### config.mk
export PLATFORM = asap7
export DESIGN_NAME = data_cache
export DESIGN_NICKNAME = d
export VERILOG_FILES = /design/src/rtl/data_cache.sv
export SDC_FILE = /design/constraint.sdc
export NUM_CORES = 1
export LEC_CHECK = 0
export ABC_AREA = 1
export BUFFER_PORTS_ARGS = -buffer_cell BUFx3_ASAP7_75t_R
export CORE_ASPECT_RATIO = 0.9
export CORE_UTILIZATION = 57
export CORNER = BC
export DETAILED_ROUTE_END_ITERATION = 12
export PLACE_DENSITY = 0.8
export SYNTH_ARGS = -nofsm -noshare
export SYNTH_HDL_FRONTEND = slang
export SYNTH_SLANG_ARGS = --single-unit
### constraint.sdc
# times in ps, capacitances in fF
create_clock -name CLK -period 240 [get_ports CLK]
set_input_delay 24 -clock CLK [delete_from_list [all_inputs] [get_ports CLK]]
set_output_delay 24 -clock CLK [all_outputs]
set_load 2 [all_outputs]
### src/rtl/data_cache.sv
// ============================================================================
// Module   : data_cache
// Brief    : 8-line x 4-byte direct-mapped, write-back, write-allocate cache.
// Revision : 1.0 - initial release
// ============================================================================
`default_nettype none

module data_cache (
    input  logic        CLK,
    input  logic        RESET,
    input  logic        READ,
    input  logic        WRITE,
    input  logic [7:0]  ADDRESS,
    input  logic [7:0]  WRITE_DATA,
    output logic [7:0]  READ_DATA,
    output logic        BUSYWAIT,
    output logic        MEM_READ,
    output logic        MEM_WRITE,
    output logic [5:0]  MEM_ADDRESS,
    output logic [31:0] MEM_WRITEDATA,
    input  logic [31:0] MEM_READDATA,
    input  logic        MEM_BUSYWAIT
);

    typedef enum logic [1:0] {
        IDLE      = 2'd0,
        WRITEBACK = 2'd1,
        FETCH     = 2'd2
    } state_t;

    state_t      state_q, state_d;
    logic        entry_q;
    logic [7:0]  valid_q, dirty_q;
    logic [2:0]  tag_q  [8];
    logic [31:0] data_q [8];
    logic [7:0]  rdata_q;

    logic [2:0]  w_tag, w_index;
    logic [1:0]  w_offset;
    logic        w_req, w_hit, w_done;
    logic [31:0] w_line;
    logic [7:0]  w_byte;

    assign w_tag    = ADDRESS[7:5];
    assign w_index  = ADDRESS[4:2];
    assign w_offset = ADDRESS[1:0];
    assign w_req    = READ | WRITE;
    assign w_hit    = valid_q[w_index] && (tag_q[w_index] == w_tag);
    assign w_line   = data_q[w_index];
    assign w_byte   = w_line[{w_offset, 3'b000} +: 8];
    // The entry cycle of a memory state never completes, giving a 2-cycle minimum.
    assign w_done   = !entry_q && !MEM_BUSYWAIT;

    always_comb begin
        state_d       = state_q;
        BUSYWAIT      = 1'b0;
        MEM_READ      = 1'b0;
        MEM_WRITE     = 1'b0;
        MEM_ADDRESS   = 6'd0;
        MEM_WRITEDATA = 32'd0;
        case (state_q)
            IDLE: begin
                BUSYWAIT = w_req & ~w_hit;
                if (w_req && !w_hit)
                    state_d = (valid_q[w_index] && dirty_q[w_index]) ? WRITEBACK : FETCH;
            end
            WRITEBACK: begin
                BUSYWAIT      = 1'b1;
                MEM_WRITE     = 1'b1;
                MEM_ADDRESS   = {tag_q[w_index], w_index};
                MEM_WRITEDATA = w_line;
                if (w_done)
                    state_d = FETCH;
            end
            FETCH: begin
                BUSYWAIT    = 1'b1;
                MEM_READ    = 1'b1;
                MEM_ADDRESS = {w_tag, w_index};
                if (w_done)
                    state_d = IDLE;
            end
            default: state_d = IDLE;
        endcase
    end

    // Hold the last delivered byte when no read hit is being served.
    assign READ_DATA = (state_q == IDLE && READ && w_hit) ? w_byte : rdata_q;

    always_ff @(posedge CLK) begin
        if (RESET) begin
            state_q <= IDLE;
            entry_q <= 1'b0;
            valid_q <= 8'd0;
            dirty_q <= 8'd0;
            rdata_q <= 8'd0;
        end else begin
            state_q <= state_d;
            entry_q <= (state_d != state_q);
            rdata_q <= READ_DATA;
            if (state_q == IDLE && WRITE && w_hit)
                dirty_q[w_index] <= 1'b1;
            if (state_q == WRITEBACK && w_done)
                dirty_q[w_index] <= 1'b0;
            if (state_q == FETCH && w_done) begin
                valid_q[w_index] <= 1'b1;
                dirty_q[w_index] <= 1'b0;
            end
        end
    end

    always_ff @(posedge CLK) begin
        if (!RESET) begin
            if (state_q == IDLE && WRITE && w_hit)
                data_q[w_index][{w_offset, 3'b000} +: 8] <= WRITE_DATA;
            if (state_q == FETCH && w_done) begin
                data_q[w_index] <= MEM_READDATA;
                tag_q[w_index]  <= w_tag;
            end
        end
    end

endmodule

`default_nettype wire

### asap7_excerpts/config.mk
# From asap7/config.mk (excerpt)
# A value set with ?= is a default, which the design's own settings replace.
export DONT_USE_CELLS          = *x1p*_ASAP7* *xp*_ASAP7*
export DONT_USE_CELLS          += SDF* ICG*
export IO_PLACER_H             ?= M4
export IO_PLACER_V             ?= M5
export MIN_ROUTING_LAYER       ?= M2
export MIN_CLK_ROUTING_LAYER   ?= M4
export MAX_ROUTING_LAYER       ?= M7
### asap7_excerpts/tech.lef
# From asap7/lef/asap7_tech_1x_201209.lef (excerpt)
LAYER M1
  TYPE ROUTING ;
  DIRECTION VERTICAL ;
  PITCH 0.036 ;
  WIDTH 0.018 ;
END M1
LAYER M2
  TYPE ROUTING ;
  DIRECTION HORIZONTAL ;
  WIDTH 0.018 ;
  PITCH 0.045 0.036 ;
END M2
LAYER M3
  TYPE ROUTING ;
  DIRECTION VERTICAL ;
  PITCH 0.036 ;
  WIDTH 0.018 ;
END M3
LAYER M4
  TYPE ROUTING ;
  DIRECTION HORIZONTAL ;
  PITCH 0.048 ;
  WIDTH 0.024 ;
END M4
LAYER M5
  TYPE ROUTING ;
  DIRECTION VERTICAL ;
  PITCH 0.048 ;
  WIDTH 0.024 ;
END M5
LAYER M6
  TYPE ROUTING ;
  DIRECTION HORIZONTAL ;
  PITCH 0.064 ;
  WIDTH 0.032 ;
END M6
LAYER M7
  TYPE ROUTING ;
  DIRECTION VERTICAL ;
  PITCH 0.064 ;
  WIDTH 0.032 ;
  TYPE ROUTING ;
  DIRECTION VERTICAL ;
END M7
# From asap7/lef/asap7sc7p5t_28_R_1x_220121a.lef (excerpt)
SITE asap7sc7p5t
  CLASS CORE ;
  SIZE 0.054 BY 0.270 ;
END asap7sc7p5t
### asap7_excerpts/setRC.tcl
# From asap7/setRC.tcl (excerpt)
# Resistance in kohm and capacitance in fF, per um of wire. Final timing uses extracted values instead.
set_layer_rc -layer M2 -resistance 4.62311E-02 -capacitance 1.84542E-01
set_layer_rc -layer M3 -resistance 3.63251E-02 -capacitance 1.53955E-01
set_layer_rc -layer M4 -resistance 2.03083E-02 -capacitance 1.89434E-01
set_layer_rc -layer M5 -resistance 1.93005E-02 -capacitance 1.71593E-01
set_layer_rc -layer M6 -resistance 1.18619E-02 -capacitance 1.76146E-01
set_layer_rc -layer M7 -resistance 1.25311E-02 -capacitance 1.47030E-01
set_wire_rc -signal -resistance 3.23151E-02 -capacitance 1.73323E-01
set_wire_rc -clock -resistance 5.13971E-02 -capacitance 1.44549E-01
### asap7_excerpts/cells.lib
/* Excerpt of the cell library that the flow read, with its values unchanged. Cells: for some kinds
   of gate, the type with the most instances after synthesis of run 1. Some cells of the worst setup
   path after synthesis of run 1 are included. Delay tables are given for some arcs of that path.
   Further tables are examples, with their first few index points only. Units and nominal
   conditions, the same in each file, are given once. Other cells, attributes and tables are
   omitted. */
/* asap7/lib/NLDM/asap7sc7p5t_INVBUF_RVT_FF_nldm_220122.lib.gz */
library (asap7sc7p5t_INVBUF_RVT_FF_nldm_211120) {
  delay_model : table_lookup;
  capacitive_load_unit (1,ff);
  leakage_power_unit : "1pW";
  time_unit : "1ps";
  voltage_unit : "1V";
  input_threshold_pct_fall : 50;
  input_threshold_pct_rise : 50;
  nom_temperature : 0;
  nom_voltage : 0.77;
  output_threshold_pct_fall : 50;
  output_threshold_pct_rise : 50;
  slew_lower_threshold_pct_fall : 10;
  slew_lower_threshold_pct_rise : 10;
  slew_upper_threshold_pct_fall : 90;
  slew_upper_threshold_pct_rise : 90;
  operating_conditions (PVT_0P77V_0C) {
    process : 1;
    temperature : 0;
    voltage : 0.77;
  }
  lu_table_template (delay_template_7x7_x1) {
    variable_1 : input_net_transition;
    variable_2 : total_output_net_capacitance;
  }
  cell (INVx1_ASAP7_75t_R) {
    area : 0.04374;
    leakage_power () {
      value : 32.6162;
    }
    pin (Y) {
      direction : output;
      function : "!A";
      timing () {
        related_pin : "A";
        timing_sense : negative_unate;
        timing_type : combinational;
        cell_rise (delay_template_7x7_x1) {
          index_1 ("5, 10, 20, 40, 80, 160, 320");
          index_2 ("0.72, 1.44, 2.88, 5.76, 11.52, 23.04, 46.08");
          values ( \
            "5.14806, 7.10554, 10.9386, 18.4988, 33.611, 63.8098, 124.057", \
            "6.61307, 8.77241, 12.5882, 20.1878, 35.2695, 65.3812, 125.717", \
            "8.68634, 11.5546, 16.0743, 23.6779, 38.7117, 68.7532, 129.057", \
            "11.5826, 15.3862, 21.4407, 30.6086, 45.8807, 76.0423, 136.01", \
            "15.5679, 20.7902, 28.861, 41.2033, 59.6935, 89.9615, 149.886", \
            "21.3729, 28.3053, 39.0587, 55.8996, 80.5968, 117.616, 178.899", \
            "30.1036, 39.2435, 53.6985, 75.924, 109.691, 159.007, 233.942" \
          );
        }
      }
    }
    pin (A) {
      direction : input;
      capacitance : 0.683716;
    }
  }
}
/* asap7/lib/NLDM/asap7sc7p5t_OA_RVT_FF_nldm_211120.lib.gz */
library (asap7sc7p5t_OA_RVT_FF_nldm_211120) {
  cell (OAI21x1_ASAP7_75t_R) {
    area : 0.11664;
    leakage_power () {
      value : 91.5746;
    }
    pin (Y) {
      direction : output;
      function : "(!A1 * !A2) + (!B)";
    }
    pin (A1) {
      direction : input;
      capacitance : 1.23921;
    }
    pin (A2) {
      direction : input;
      capacitance : 1.07892;
    }
    pin (B) {
      direction : input;
      capacitance : 1.37889;
    }
  }
}
/* asap7/lib/NLDM/asap7sc7p5t_SIMPLE_RVT_FF_nldm_211120.lib.gz */
library (asap7sc7p5t_SIMPLE_RVT_FF_nldm_250407) {
  lu_table_template (delay_template_7x7) {
    variable_1 : input_net_transition;
    variable_2 : total_output_net_capacitance;
  }
  cell (NAND2x2_ASAP7_75t_R) {
    area : 0.1458;
    pin (Y) {
      direction : output;
      function : "(!A) + (!B)";
      timing () {
        related_pin : "B";
        timing_sense : negative_unate;
        timing_type : combinational;
        cell_rise (delay_template_7x7) {
          index_1 ("5, 10, 20, 40, 80, 160, 320");
          index_2 ("1.44, 2.88, 5.76, 11.52, 23.04, 46.08, 92.16");
          values ( \
            "6.34255, 8.44249, 12.4331, 20.1678, 35.4578, 65.9191, 126.773", \
            "7.92297, 10.0419, 14.0515, 21.8378, 37.182, 67.673, 128.519", \
            "10.1703, 12.9648, 17.418, 25.23, 40.6147, 71.1516, 132.055", \
            "13.4707, 17.103, 22.9483, 32.1045, 47.5638, 78.1597, 139.102", \
            "18.4065, 23.1983, 30.8732, 42.9056, 61.3501, 92.3147, 153.208", \
            "26.0384, 32.2279, 42.4121, 58.3301, 82.613, 119.963, 181.664", \
            "38.362, 46.5426, 59.8287, 80.7345, 113.105, 162.384, 237.035" \
          );
        }
      }
    }
    pin (A) {
      direction : input;
      capacitance : 2.09909;
    }
    pin (B) {
      direction : input;
      capacitance : 2.22176;
    }
  }
}
/* asap7/lib/NLDM/asap7sc7p5t_SEQ_RVT_FF_nldm_220123.lib */
library (asap7sc7p5t_SEQ_RVT_FF_nldm_220123) {
  power_lut_template (passive_power_template_7x1) {
    variable_1 : input_transition_time;
  }
  cell (DFFHQNx1_ASAP7_75t_R) {
    area : 0.2916;
    leakage_power () {
      value : 150.698;
    }
    pin (QN) {
      direction : output;
      function : "IQN";
    }
    pin (CLK) {
      direction : input;
      capacitance : 0.52201;
      internal_power () {
        when : "(!D * !QN)";
        fall_power (passive_power_template_7x1) {
          index_1 ("5, 10, 20");
          values ( \
            "0.729938, 0.724046, 0.718802" \
          );
        }
      }
    }
    pin (D) {
      direction : input;
      capacitance : 0.62135;
    }
    ff (IQN,IQNN) {
      clocked_on : "CLK";
      next_state : "!D";
    }
  }
}
[Word-level counts from Yosys, hierarchy flattened]
Memory sizes are Yosys's and may differ from the RTL's.
Index checks and enable logic that the tools add are counted.
Word-level totals
  bits of input ports: 53
  output and inout port bits: 49
  memory bits (writable): 280
  logic and storage cells: 133
  register bits after elaboration: 27
  memories kept: 2
Memory list
  data_q: depth 8, bits a word 32, rd ports 1, clocked after Yosys merged registers in 0, write ports 1, RTL line 35  | logic [31:0] data_q [8];
  tag_q: depth 8, bits a word 3, rd ports 1, clocked after Yosys merged registers in 0, write ports 1, RTL line 34  | logic [2:0] tag_q [8];
Cells by class
  equality and inequality tests: 4
  add/subtract/negate cells: 1
  shift operators: 3
  multiplexer cells: 60
  reductions and logical operators: 16
  $lt $le $gt $ge: 2
  bitwise operators: 40
Operators with widths (number)
  $mux 32: 2
  $mux 8: 6
  $mux 1: 42
  $or 1x1->1: 33
  $shift 8x7->32 const A: 1
  $shiftx 32x6->8: 1
  $shiftx 8x7->32: 1
  $and 8x8->8: 2
  $or 8x8->8: 2
  $pmux 6 s2: 1
  $logic_and 1x1->1: 11
  $mux 2: 4
  $not 8->8: 1
  $neg 5->7: 1
  $bmux 1 s3: 2
  $pmux 2 s3: 1
  $lt 3x4->1 const B: 1
  $demux 1 s3: 1
  $eq 3x3->1: 1
  $ge 3x1->1 const B: 1
  $logic_not 1->1: 3
  $eq 2x1->1 const B: 1
  $eq 2x2->1 const B: 1
  $logic_not 2->1: 1
  5 further kinds: 5

[Longest topological paths before layout]
Gate-level depths: netlist of run 1.
  word-level depth: 12
  gate-level depth with buffers: 17
  gate-level depth less buffers: 13

[Least setup slack after synthesis of run 1]
No wires, ideal clock.
  kind: register -> register
  start: reg state_q[0]
  end: mem data_q[0][21]
  data arrival time: 247.9 ps
  cell stages (with the launch flop): 12
  period minus slack after synthesis: 263.3 ps
  library setup time: 15.4 ps
  data required time: 224.6 ps
  buffers on the path: 3
  path slack: -23.3 ps
  path through: DFFHQNx1 -> INVx1 -> NOR2x1 -> AND3x1 -> BUFx3 -> INVx1 -> BUFx2 -> AND3x1 -> AO21x1 -> BUFx2 -> NAND3x1 -> NAND2x2
On the way
  longest elaborated chain between the ends: 7
  elaborated cells between the ends (all ways): 13
  those cells by class: eq/ne: 1; mux: 7; bitwise: 1; reduce/logical: 4
RTL lines
  start, declared: RTL line 31  | state_t state_q, state_d;
  start signal, assigned: RTL line 97  | state_q <= state_d;
  $logic_not 2->1: RTL line 113  | if (state_q == IDLE && WRITE && w_hit)
  $logic_and 1x1->1 (2 in a row): RTL line 113
  $mux 1: RTL line 113
  $mux 1: RTL line 112  | if (!RESET) begin
  $mux 32 (implied by the code): RTL line 114  | data_q[w_index][{w_offset, 3'b000} +: 8] <= WRITE_DATA;
  $or 1x1->1 (no source line)
  end, declared: RTL line 35
Parallel ways exist; a longest one is shown, timed or not.

[Worst setup path in the final report of run 1]
  start: mem tag_q[5][1]
  end: out READ_DATA[2]
On the way
  longest elaborated chain between the ends: 5
RTL lines
  start, declared: RTL line 34
  $mem_v2 8x3
  $eq 3x3->1: RTL line 48  | assign w_hit = valid_q[w_index] && (tag_q[w_index] == w_tag);
  $logic_and 1x1->1: RTL line 48
  $logic_and 1x1->1: RTL line 87  | assign READ_DATA = (state_q == IDLE && READ && w_hit) ? w_byte : rdata_q;
  $mux 8: RTL line 87
  end, declared: RTL line 15  | output logic [7:0] READ_DATA,
Every way passes these cells.

[Use of the excerpt's cells after synthesis of run 1]
Instances and area
  INVx1: number 312, total area 13.647 um2
  DFFHQNx1: number 307, total area 89.521 um2
  OAI21x1: number 288, total area 33.592 um2
  NAND2x2: number 245, total area 35.721 um2
  other types (33): number 1158, total area 138.087 um2
  all cells: number 2310, total area 310.569 um2

[Worst setup path after synthesis of run 1, arc by arc]
No wires, ideal clock.
Launch
  kind: register -> register
  clock arrival at the launching flip-flop: 0.0 ps
Arcs
  DFFHQNx1: pins CLK to QN, edges rise to fall, slew at the input 0.0 ps, fanout 6, load capacitance 4.50 fF, arc delay 45.0 ps
  INVx1: pins A to Y, edges fall to rise, slew at the input 32.3 ps, fanout 1, load capacitance 1.10 fF, arc delay 12.3 ps
  NOR2x1: pins B to Y, edges rise to fall, slew at the input 14.8 ps, fanout 8, load capacitance 6.77 fF, arc delay 23.2 ps
  AND3x1: pins C to Y, edges fall to fall, slew at the input 41.6 ps, fanout 1, load capacitance 0.69 fF, arc delay 20.1 ps
  BUFx3: pins A to Y, edges fall to fall, slew at the input 7.0 ps, fanout 8, load capacitance 6.71 fF, arc delay 17.9 ps
  INVx1: pins A to Y, edges fall to rise, slew at the input 14.3 ps, fanout 9, load capacitance 5.88 fF, arc delay 22.0 ps
  BUFx2: pins A to Y, edges rise to rise, slew at the input 37.0 ps, fanout 10, load capacitance 6.52 fF, arc delay 27.8 ps
  AND3x1: pins A to Y, edges rise to rise, slew at the input 22.8 ps, fanout 1, load capacitance 0.63 fF, arc delay 20.0 ps
  AO21x1: pins B to Y, edges rise to rise, slew at the input 8.9 ps, fanout 1, load capacitance 0.58 fF, arc delay 11.1 ps
  BUFx2: pins A to Y, edges rise to rise, slew at the input 7.4 ps, fanout 8, load capacitance 10.67 fF, arc delay 26.6 ps
  NAND3x1: pins C to Y, edges rise to fall, slew at the input 34.3 ps, fanout 1, load capacitance 2.22 fF, arc delay 13.1 ps
  NAND2x2: pins B to Y, edges fall to rise, slew at the input 21.0 ps, fanout 1, load capacitance 0.62 fF, arc delay 8.7 ps
At the end point
  data arrival time: 247.9 ps
  data required time: 224.6 ps
  path slack: -23.3 ps

==> metrics.txt, run 1 <==
VDD IR max 7555 uV; Worst R2R Start tag_q[5][1]; initial core utilization 0.5780; post-synthesis sequential area ratio 0.2882; DR vias/cell 8.245; MaxCap Viol Count 0; ys async rst share 0; Area growth syn-to-layout 28.79%; GR Layer Usage M3 0.3123; Worst Hold End valid_q[5]; # clock sinks 307; most common cell after layout, fill and taps aside BUFx3; Least-Margin Pin Slew 90.38 ps; First DRT Iteration DRCs roughly 420; Post-Syn Area per Cell roughly 0.13 um2; row cnt 81; Clock Skew 8.236 ps; worst hold start RESET; DR pass1 iterations 7; Core Area around 540 um2; most frequent cells in the layout 430 x BUFx3, 306 x DFFHQNx1, 288 x OAI21x1; antenna-violating nets left 0; max-slew violations 0; power share of the combinational group 0.295; multi-input combinational cell area 204.0 um2; Final Hold Viols 0; setup ws final -77.12 ps; htree depth 1; syn nets 2363; setup TNS -15296 ps; synthesized cell area slightly above 300 um2; die width 26.60 um; GRT M4 Usage 0.05213; M3 WL approximately 4900 um; worst-path fanout max 4; GR Overflow Total 0; synth warn 1; r2r setup slk -66 ps; die area between 600 and 700 um2; Place WS -46.51 ps; sequential fraction of design power 0.402; Global Route Usage Sum 0.1498; Setup crit start kind flop; clk slew on worst S/H paths 16 ps; vias in the first global route 21060; insertion delay to the later sink of the worst-skew pair 73 ps; Setup violations, final 304; Worst setup EP type output pin; top_reg_cell synth DFFHQNx1; TritonCTS Buffers 18; FMAX around 3200 MHz; leakage power 308.0 nW; Synth Instances 2310; first-pass GRT wire length between 10000 and 15000 um; Clock power frac 0.303; switching power 0.001842 W; total number of vias 24260; Final nets approximately 2800; WL final roughly 9500 um; RSZ-0062 raised after global routing true; Global Route M2 Usage 0.3334; Min-Delay Path Class in -> reg; failing checks setup timing; status complete, but fails checks; dpl hpwl 5602 um; r2r worst-path depth 17; minimum clock period 317.1 ps; GPL Wtd Cong 0.6123; hold depth 4; register area 89.54 um2; largest net degree at the start of global routing 34; Clock Path Buffers 3; Tcrit/Tclk final 1.321; reg-to-reg endpoint data_q[3][8]; number of port buffers roughly 100; Top-Level Pins roughly 100; fillers 1686; Slew HR 0.7176; wire length on M2 2666 um; chip height between 20 and 25 um; kind of critical path reg -> out; Netlist cell types 37; Routed WL per cell 3.242 um; M4 routed WL 1560 um; CP Data Arrival Time 293 ps; sw frac 0.3221; Antenna Cells 0; power per cell area 14300 nW/um2; WP data required 216 ps; layer carrying the most global-route usage M2; post-route DRC violation count 0; Clock Root Buffer BUFx8; share of cells above drive strength 1 0.4502; CTS tree done; Yosys reg bits 307; P_int ~0.0039 W
-- area by class of cell --
cell class | count | area share
Clock buffer | 28 | 0.02023
Multi-Input combinational cell | 1475 | 0.5100
Clock inverter | 3 | 0.0006926
Inverter | 321 | 0.03766
Sequential cell | 307 | 0.2239
Timing Repair Buffer | 647 | 0.1957
Tap cell | 162 | 0.01181
-- repair_timing --
action,in CTS,in global routing
endpoints found under the hold margin,49,0
cloned,11,24
hold buffers,9,0
setup endpoints to repair,305,306
setup buffers,66,40
pin swaps,56,64
gates resized for setup,219,259
-- routing by layer --
layer,vias up,part of all wire
M1,8160,-
M2,13340,0.28
M3,2409,0.51
M4,333,0.16
M5,12,0.043
M6,8,0.00042
M7,-,0.0020
-- worst max-delay path by stage --
stage / endpoint / cells after the start / slack (ps) / from
after global placement: data_q[6][10] / 14 / -44 / ADDRESS[2]
final: READ_DATA[2] / 12 / -77 / tag_q[5][1]
after global routing: READ_DATA[6] / 11 / -83 / tag_q[1][2]
after floorplan: data_q[6][10] / 15 / -16 / ADDRESS[3]
after CTS: READ_DATA[3] / 11 / -69 / tag_q[4][2]
after detailed placement: data_q[4][15] / 14 / -47 / ADDRESS[2]
-- through the flow --
step | area (um2) | power (W) | std cells | util | hold slack (ps)
final | 400.0 | 0.005719 | 2943 | 0.7443 | 3.685
after global routing | 400.0 | 0.005784 | 2943 | 0.7443 | 3.437
after global placement | 340.6 | 0.003688 | 2775 | 0.6338 | 36.67
after CTS | 369.8 | 0.005472 | 2884 | 0.6882 | 0.9841
after detailed placement | 340.6 | 0.003707 | 2775 | 0.6338 | 37.24
after floorplan | 312.0 | 0.003412 | 2310 | - | 35.33
-- worst max-delay path, cell delays in order, from the launching register on --
cell and delay [ps]:
DFFHQNx1 41, BUFx3 16, NOR2x1 9, OAI21x1 11, AOI21x1 11, NOR2x1 15, NOR2x1 13, AOI21x1 16
AND3x4 25, INVx2 11, AO21x2 24, NAND2x1 10, BUFx3 15
-- power by group through the flow --
stage	logic (W)	registers, W	clock network [W]
2_1_floorplan	0.00105	0.00236	0
3_3_place_gp	0.00133	0.00236	0
3_5_place_dp	0.00135	0.00236	0
4_1_cts	0.00147	0.00230	0.00170
5_1_grt	0.00172	0.00231	0.00176
6_report	0.00169	0.00230	0.00173
-- kinds of logic (layout without fill, tap and decap cells) --
| family | count (synthesis) | count (layout) | share of synthesized area |
|---|---|---|---|
| DFF | 307 | 307 | 0.2882 |
| AOI/OAI and AO/OA | 525 | 525 | 0.1941 |
| xor gates and xnor gates | 2 | 2 | 0.001080 |
| and+or+nand+nor | 948 | 948 | 0.3849 |
| buffers and inverters | 528 | 999 | 0.1317 |
-- cells in the mapped netlist, types with 2 or more instances --
cell type / number / area [um2]
AND2x2: 44 / 3.849
AND3x1: 65 / 5.686
AND4x1: 13 / 1.327
AO21x1: 117 / 10.24
AO22x1: 16 / 2.100
AO32x1: 6 / 0.6998
AOI211x1: 10 / 1.750
AOI21x1: 31 / 3.616
AOI221x1: 15 / 3.062
AOI22x1: 21 / 3.062
BUFx12f: 54 / 14.17
BUFx2: 113 / 8.238
BUFx3: 28 / 2.449
BUFx4f: 2 / 0.2333
BUFx6f: 10 / 1.458
DFFHQNx1: 307 / 89.52
INVx1: 312 / 13.65
INVx2: 5 / 0.2916
NAND2x1: 224 / 19.60
NAND2x2: 245 / 35.72
NAND3x1: 253 / 40.58
NAND3x2: 14 / 4.082
NOR2x1: 69 / 6.036
NOR2x2: 8 / 1.166
NOR3x1: 2 / 0.3208
OA211x2: 2 / 0.2333
OA21x2: 19 / 1.939
OAI21x1: 288 / 33.59
OR2x2: 2 / 0.1750
OR4x1: 8 / 0.8165
-- registers in the layout, indices dropped and copies added (netlist names) --
name	count
dirty_q	8
entry_q	1
tag_q	24
state_q	2
valid_q	8
rdata_q	8
data_q	256
No activity file was read; power rests on OpenSTA's default activity.
==> inputs of run 2 (changes only) <==
CORE_UTILIZATION = 55   (was 57)
PLACE_DENSITY = 0.77   (was 0.8)
==> run 2 against run 1 <==
Cell count rose by 2.1%. Flip-flop and latch count unchanged. Highest routed layer is now M6. Total power down 4.9%. The flow still finishes with violations (setup timing). Non-clock buffer count up 60. Hold slack worse by 2.4 ps. Sequential power is essentially flat.
==> metrics.txt, run 2 (synthesis results as in run 1) <==
Min-Delay Path Class in -> reg; number of port buffers 101; VDD IR max about 7000 uV; kind of critical path reg -> out; Worst setup startpoint tag_q[1][2]; Area growth syn-to-layout 25.82%; WP data required 216 ps; FMAX 3224 MHz; die width 27.05 um; first-pass GRT wire length 12300 um; die area 663.8 um2; First DRT Iteration DRCs 380; leakage power between 300 and 400 nW; CTS tree done; row cnt 83; Clock Path Buffers 3; final std cells w/o fill 3004; share of cells above drive strength 1 0.4257; failing checks setup timing; sequential fraction of design power 0.423; DR pass1 iterations 6; CP Data Arrival Time 286 ps; Core Area between 500 and 600 um2; placed cell count 2747; setup ws final -70.20 ps; Clock power frac 0.278; worst hold start RESET; switching power roughly 0.0017 W; Clock Root Buffer BUFx8; WL final 8728 um; clk slew on worst S/H paths ~14 ps; wire length on M2 2585 um; post-route DRC violation count 0; Antenna Cells 0; overall power roughly 0.0054 W; Worst setup EP type output pin; Global Route Usage Sum 0.1484; GR Overflow Total 0; fillers 2073; Setup crit start kind flop; vias in the first global route approximately 21000; max-slew violations 0; M3 WL 4470 um; power share of the combinational group 0.300; Final Hold Viols 0; P_int 0.003734 W; MaxCap Viol Count 0; Clock Skew 6.119 ps; most common cell after layout, fill and taps aside BUFx3; RSZ-0062 raised after global routing true; antenna-violating nets left 0; max FFs per register 256; insertion delay to the later sink of the worst-skew pair 68 ps; TritonCTS Buffers 17; initial core utilization 0.5543; DR vias/cell 7.841; htree depth 1; # clock sinks approximately 310; worst-path fanout max 5; GPL Wtd Cong 0.6213; multi-input combinational cell area 186.9 um2; DR top layer M6; Worst R2R Start tag_q[2][2]; power per cell area roughly 14000 nW/um2; Routed WL per cell 2.905 um; most frequent cells in the layout 431 x BUFx3, 307 x DFFHQNx1, 288 x OAI21x1; Top reg by flops data_q; Final nets around 2900; Tcrit/Tclk final 1.293; biggest regs data_q: 256 flops, tag_q: 24 flops; chip height between 20 and 25 um; largest net degree at the start of global routing 28; total number of vias 23550; Least-Margin Pin Slew 117.1 ps; Slew HR 0.6340; Top-Level Pins 102; sw frac 0.3138; minimum clock period 310.2 ps; Setup violations, final about 300; register area 89.52 um2; M4 routed WL ~1400 um; status complete, but fails checks; dpl hpwl around 5500 um
## run 2: per-stage QoR
stage | TNS, ps | setup WS [ps] | hold slack (ps) | area (um2) | util
global placement | -10767 | -48.97 | 40.86 | 337.7 | 0.6028
finish | -13583 | -70.20 | 1.330 | 390.8 | 0.6974
CTS | -11574 | -67.56 | 1.089 | 378.2 | 0.6751
floorplan | -3436 | -15.88 | 35.33 | 312.0 | -
detailed placement | -11399 | -50.95 | 41.72 | 337.7 | 0.6028
global route | -15314 | -78.03 | -0.2341 | 390.8 | 0.6974
## run 2: power groups by stage
| stage | Clock (W) | Combinational (W) | Sequential (W) |
|---|---|---|---|
| floorplan | 0 | 0.00105 | 0.00236 |
| global placement | 0 | 0.00131 | 0.00236 |
| detailed placement | 0 | 0.00133 | 0.00236 |
| CTS | 0.00150 | 0.00153 | 0.00230 |
| global route | 0.00155 | 0.00167 | 0.00230 |
| finish | 0.00151 | 0.00163 | 0.00230 |
## run 2: critical path, cell delays in order (launching register included)
cell and delay, ps:
DFFHQNx1 42, NAND2x1 11, NAND3x1 14, NAND2x1 14
BUFx3 17, NOR3x1 10, NOR2x1 11, NAND2x1 17
NOR2x2 12, BUFx6f 16, AO21x1 19, NAND2x1 16
BUFx3 17
## run 2: per-layer routing
| metal | GRT usage | vias to the layer above |
|---|---|---|
| M7 | 0 | - |
| M6 | 0.002809 | 0 |
| M5 | 0.02536 | 4 |
| M4 | 0.04613 | 228 |
| M3 | 0.3159 | 2017 |
| M2 | 0.3290 | 12900 |
| M1 | - | 8404 |
## run 2: final cells by class
class                           count  share of cell area
Timing Repair Buffer              707              0.2230
Inverter                          321             0.03940
Clock inverter                      1           0.0001866
Clock buffer                       26             0.01754
Tap cell                          166             0.01239
Multi-Input combinational cell   1476              0.4784
Sequential cell                   307              0.2291
## run 2: final timing paths
path                   end  slack (ps)  cells after the start
min reg2reg  data_q[4][15]          42                      3
max           READ_DATA[4]         -70                     12
max reg2reg  data_q[1][19]         -62                     17
min             rdata_q[0]           1                      4
## run 2: repair_timing
item | in CTS | in global routing
setup buffers | 140 | 92
hold endpoints to repair | 52 | 0
hold buffers | 10 | 0
gates resized for setup | 340 | 194
setup endpoints to repair | 302 | 304
cloned | 36 | 4
pin swaps | 99 | 192
==> inputs of run 3 (changes only) <==
ABC_AREA = default   (was 1)
PLACE_DENSITY = 0.78   (was 0.77)
==> run 3 against run 2 <==
Cell count fell by 17%. Register-to-register slack improved by 24 ps. Die area down 16%. Core utilization decreased by 1.4 points. Combinational power is 25% higher. Design area down 20%. Non-clock buffer count shrank 127. Area after synthesis is 17% lower. Routed wire length down 9.9%. Clock-buffer cell count decreased by 1. Sequential power rose by 28%. The run still ends with setup timing unresolved.
==> metrics.txt, run 3 <==
dpl hpwl 5627 um; Slew HR 0.6689; worst-path fanout max 8; post-route DRC violation count 0; max FFs per register 256; Netlist cell types 34; Tcrit/Tclk final 1.380; DR pass1 iterations 4; insertion delay to the later sink of the worst-skew pair 67 ps; VDD IR max 7519 uV; die area about 560 um2; First DRT Iteration DRCs around 520; Synth area leader DFFHQNx1; chip height 22.50 um; TritonCTS Buffers 17; power per cell area 20350 nW/um2; top cells by count, synth 307 x DFFHQNx1, 251 x AND2x2, 229 x NOR2x1, 192 x AOI22x1, 157 x BUFx2; Clock Path Buffers 3; Setup crit start kind flop; CTS tree done; Min-Delay Path Class in -> reg; Global Route Usage Sum 0.1612; post-synth top area share 0.3485; synth warn 1; total number of vias between 20000 and 25000; post-synthesis sequential area ratio 0.3485; die width approximately 25 um; most common cell after layout, fill and taps aside BUFx3; largest net degree at the start of global routing 34; Clock Skew 7.257 ps; Final nets 2394; Top reg by flops data_q; kind of critical path reg -> out; top-count cell post-synth DFFHQNx1; initial core utilization 0.5579; ys async rst share 0; Synth area leaders DFFHQNx1 35%, AOI22x1 11%, AND2x2 8.5%, NOR2x1 7.8%, BUFx2 4.5%; Least-Margin Pin Slew 105.9 ps; Final Hold Viols 0; Synth Instances 1955; wire length on M2 2368 um; Post-Syn Area per Cell 0.1314 um2; M4 routed WL 1342 um; Routed WL per cell between 3 and 4 um; vias in the first global route 18740; Core Area 460.4 um2; Antenna Cells 0; RSZ-0062 raised after global routing true; GR Overflow Total 0; Area growth syn-to-layout 22.45%; FMAX about 3000 MHz; share of cells above drive strength 1 0.5053; minimum clock period 331.1 ps; Worst setup EP type output pin; Yosys reg bits 307; top_reg_cell synth DFFHQNx1; setup ws final -91.13 ps; failing checks setup timing; status complete, but fails checks; biggest regs data_q: 256 flops, tag_q: 24 flops; Clock Root Buffer BUFx8; GPL Wtd Cong about 0.63; most frequent cells in the layout 401 x BUFx3, 307 x DFFHQNx1, 244 x AND2x2; Place WS -47.11 ps; synthesized cell area 256.9 um2; htree depth 1; clk slew on worst S/H paths 16 ps; fillers 2063; row cnt 75; overall power 0.006400 W; MaxCap Viol Count 0; syn nets 2008; first-pass GRT wire length 11130 um; Core Util, Final 0.6832; M3 WL between 3000 and 4000 um; max-slew violations 0; Top-Level Pins a little over 100; antenna-violating nets left 0; WP data required 216 ps; DR vias/cell around 8.6; CP Data Arrival Time 307 ps; # clock sinks 307; leakage power 237.3 nW; WL final between 7000 and 8000 um; Setup violations, final 298; number of port buffers 101
-- run 3: changes by cell type after synthesis, moves of 46 or more --
| cell | previous run | this run |
|---|---|---|
| OA22x2 | 0 | 57 |
| INVx1 | 312 | 35 |
| OR2x2 | 2 | 75 |
| OAI21x1 | 288 | 14 |
| AND2x2 | 44 | 251 |
| BUFx12f | 54 | 8 |
| NAND3x1 | 253 | 3 |
| AOI22x1 | 21 | 192 |
| NAND2x1 | 224 | 111 |
| NOR2x1 | 69 | 229 |
| NAND2x2 | 245 | 0 |
| OA21x2 | 19 | 88 |
-- run 3: logic make-up (layout without fill, tap and decap cells) --
logic type             count (synthesis)  after routing  share of synthesized area
and+or+nand+nor                      789            789                     0.2710
DFF                                  307            307                     0.3485
AOI/OAI and AO/OA                    611            611                     0.3045
buffers and inverters                248            644                    0.07595
-- run 3: worst paths after layout --
path | start | to | slack, ps | depth (start not counted)
worst max-delay path | tag_q[7][2] | READ_DATA[6] | -91 | 10
worst min register to register | valid_q[0] | valid_q[0] | 38 | 1
worst min-delay path | MEM_READDATA[21] | data_q[2][21] | 2 | 4
worst max register to register | tag_q[7][2] | data_q[3][26] | -39 | 10
-- run 3: layer usage --
metal  up-vias  track usage  share of wire
M7           -            0              0
M4         239      0.05419           0.17
M2       11630       0.3615           0.30
M3        2060       0.3339           0.49
M6           0     0.003002         0.0032
M5          16      0.03285          0.032
M1        7607            -              -
-- run 3: worst max-delay path, cell delays in order (launching register included) --
cell and delay [ps]:
DFFHQNx1 42, NAND2x1 7, OA211x2 25, AO21x1 19, OR3x1 25, BUFx3 15, AOI211x1 14, AND4x2 37
OA211x2 28, AOI21x1 9, BUFx3 16
-- run 3: power breakdown --
part	switching [W]	total, W	leakage [nW]	internal, W
Combinational	0.000815	0.00203	188	0.00121
Clock	0.000712	0.00143	6.23	0.000715
Sequential	0.000271	0.00294	42.9	0.00267
Total	0.00180	0.00640	237	0.00460
-- run 3: through the flow --
step | TNS, ps | hold WS, ps | area, um2 | cells
6_report | -8411 | 1.746 | 314.5 | 2501
4_1_cts | -7220 | 0.01391 | 304.5 | 2438
5_1_grt | -10084 | 0.02926 | 314.5 | 2501
3_3_place_gp | -10198 | 36.18 | 290.3 | 2360
2_1_floorplan | -3015 | 35.39 | 259.5 | 1955
3_5_place_dp | -10725 | 37.37 | 290.3 | 2360
-- run 3: area by class of cell --
type,instances,area [um2],area share
clock inverter,4,0.3208,0.001020
timing repair buffer,580,61.64,0.1960
clock buffer,25,6.182,0.01966
sequential,307,89.52,0.2846
inverter,35,1.648,0.005238
multi-input combinational,1400,150.8,0.4796
tap,150,4.374,0.01391
-- run 3: repair_timing --
item,4_1_cts,5_1_grt
endpoints found under the hold margin,65,6
endpoints found under the setup margin,306,316
pin swaps,47,97
hold buffers,19,5
cloned,7,7
setup buffers,29,58
gates resized for setup,76,88
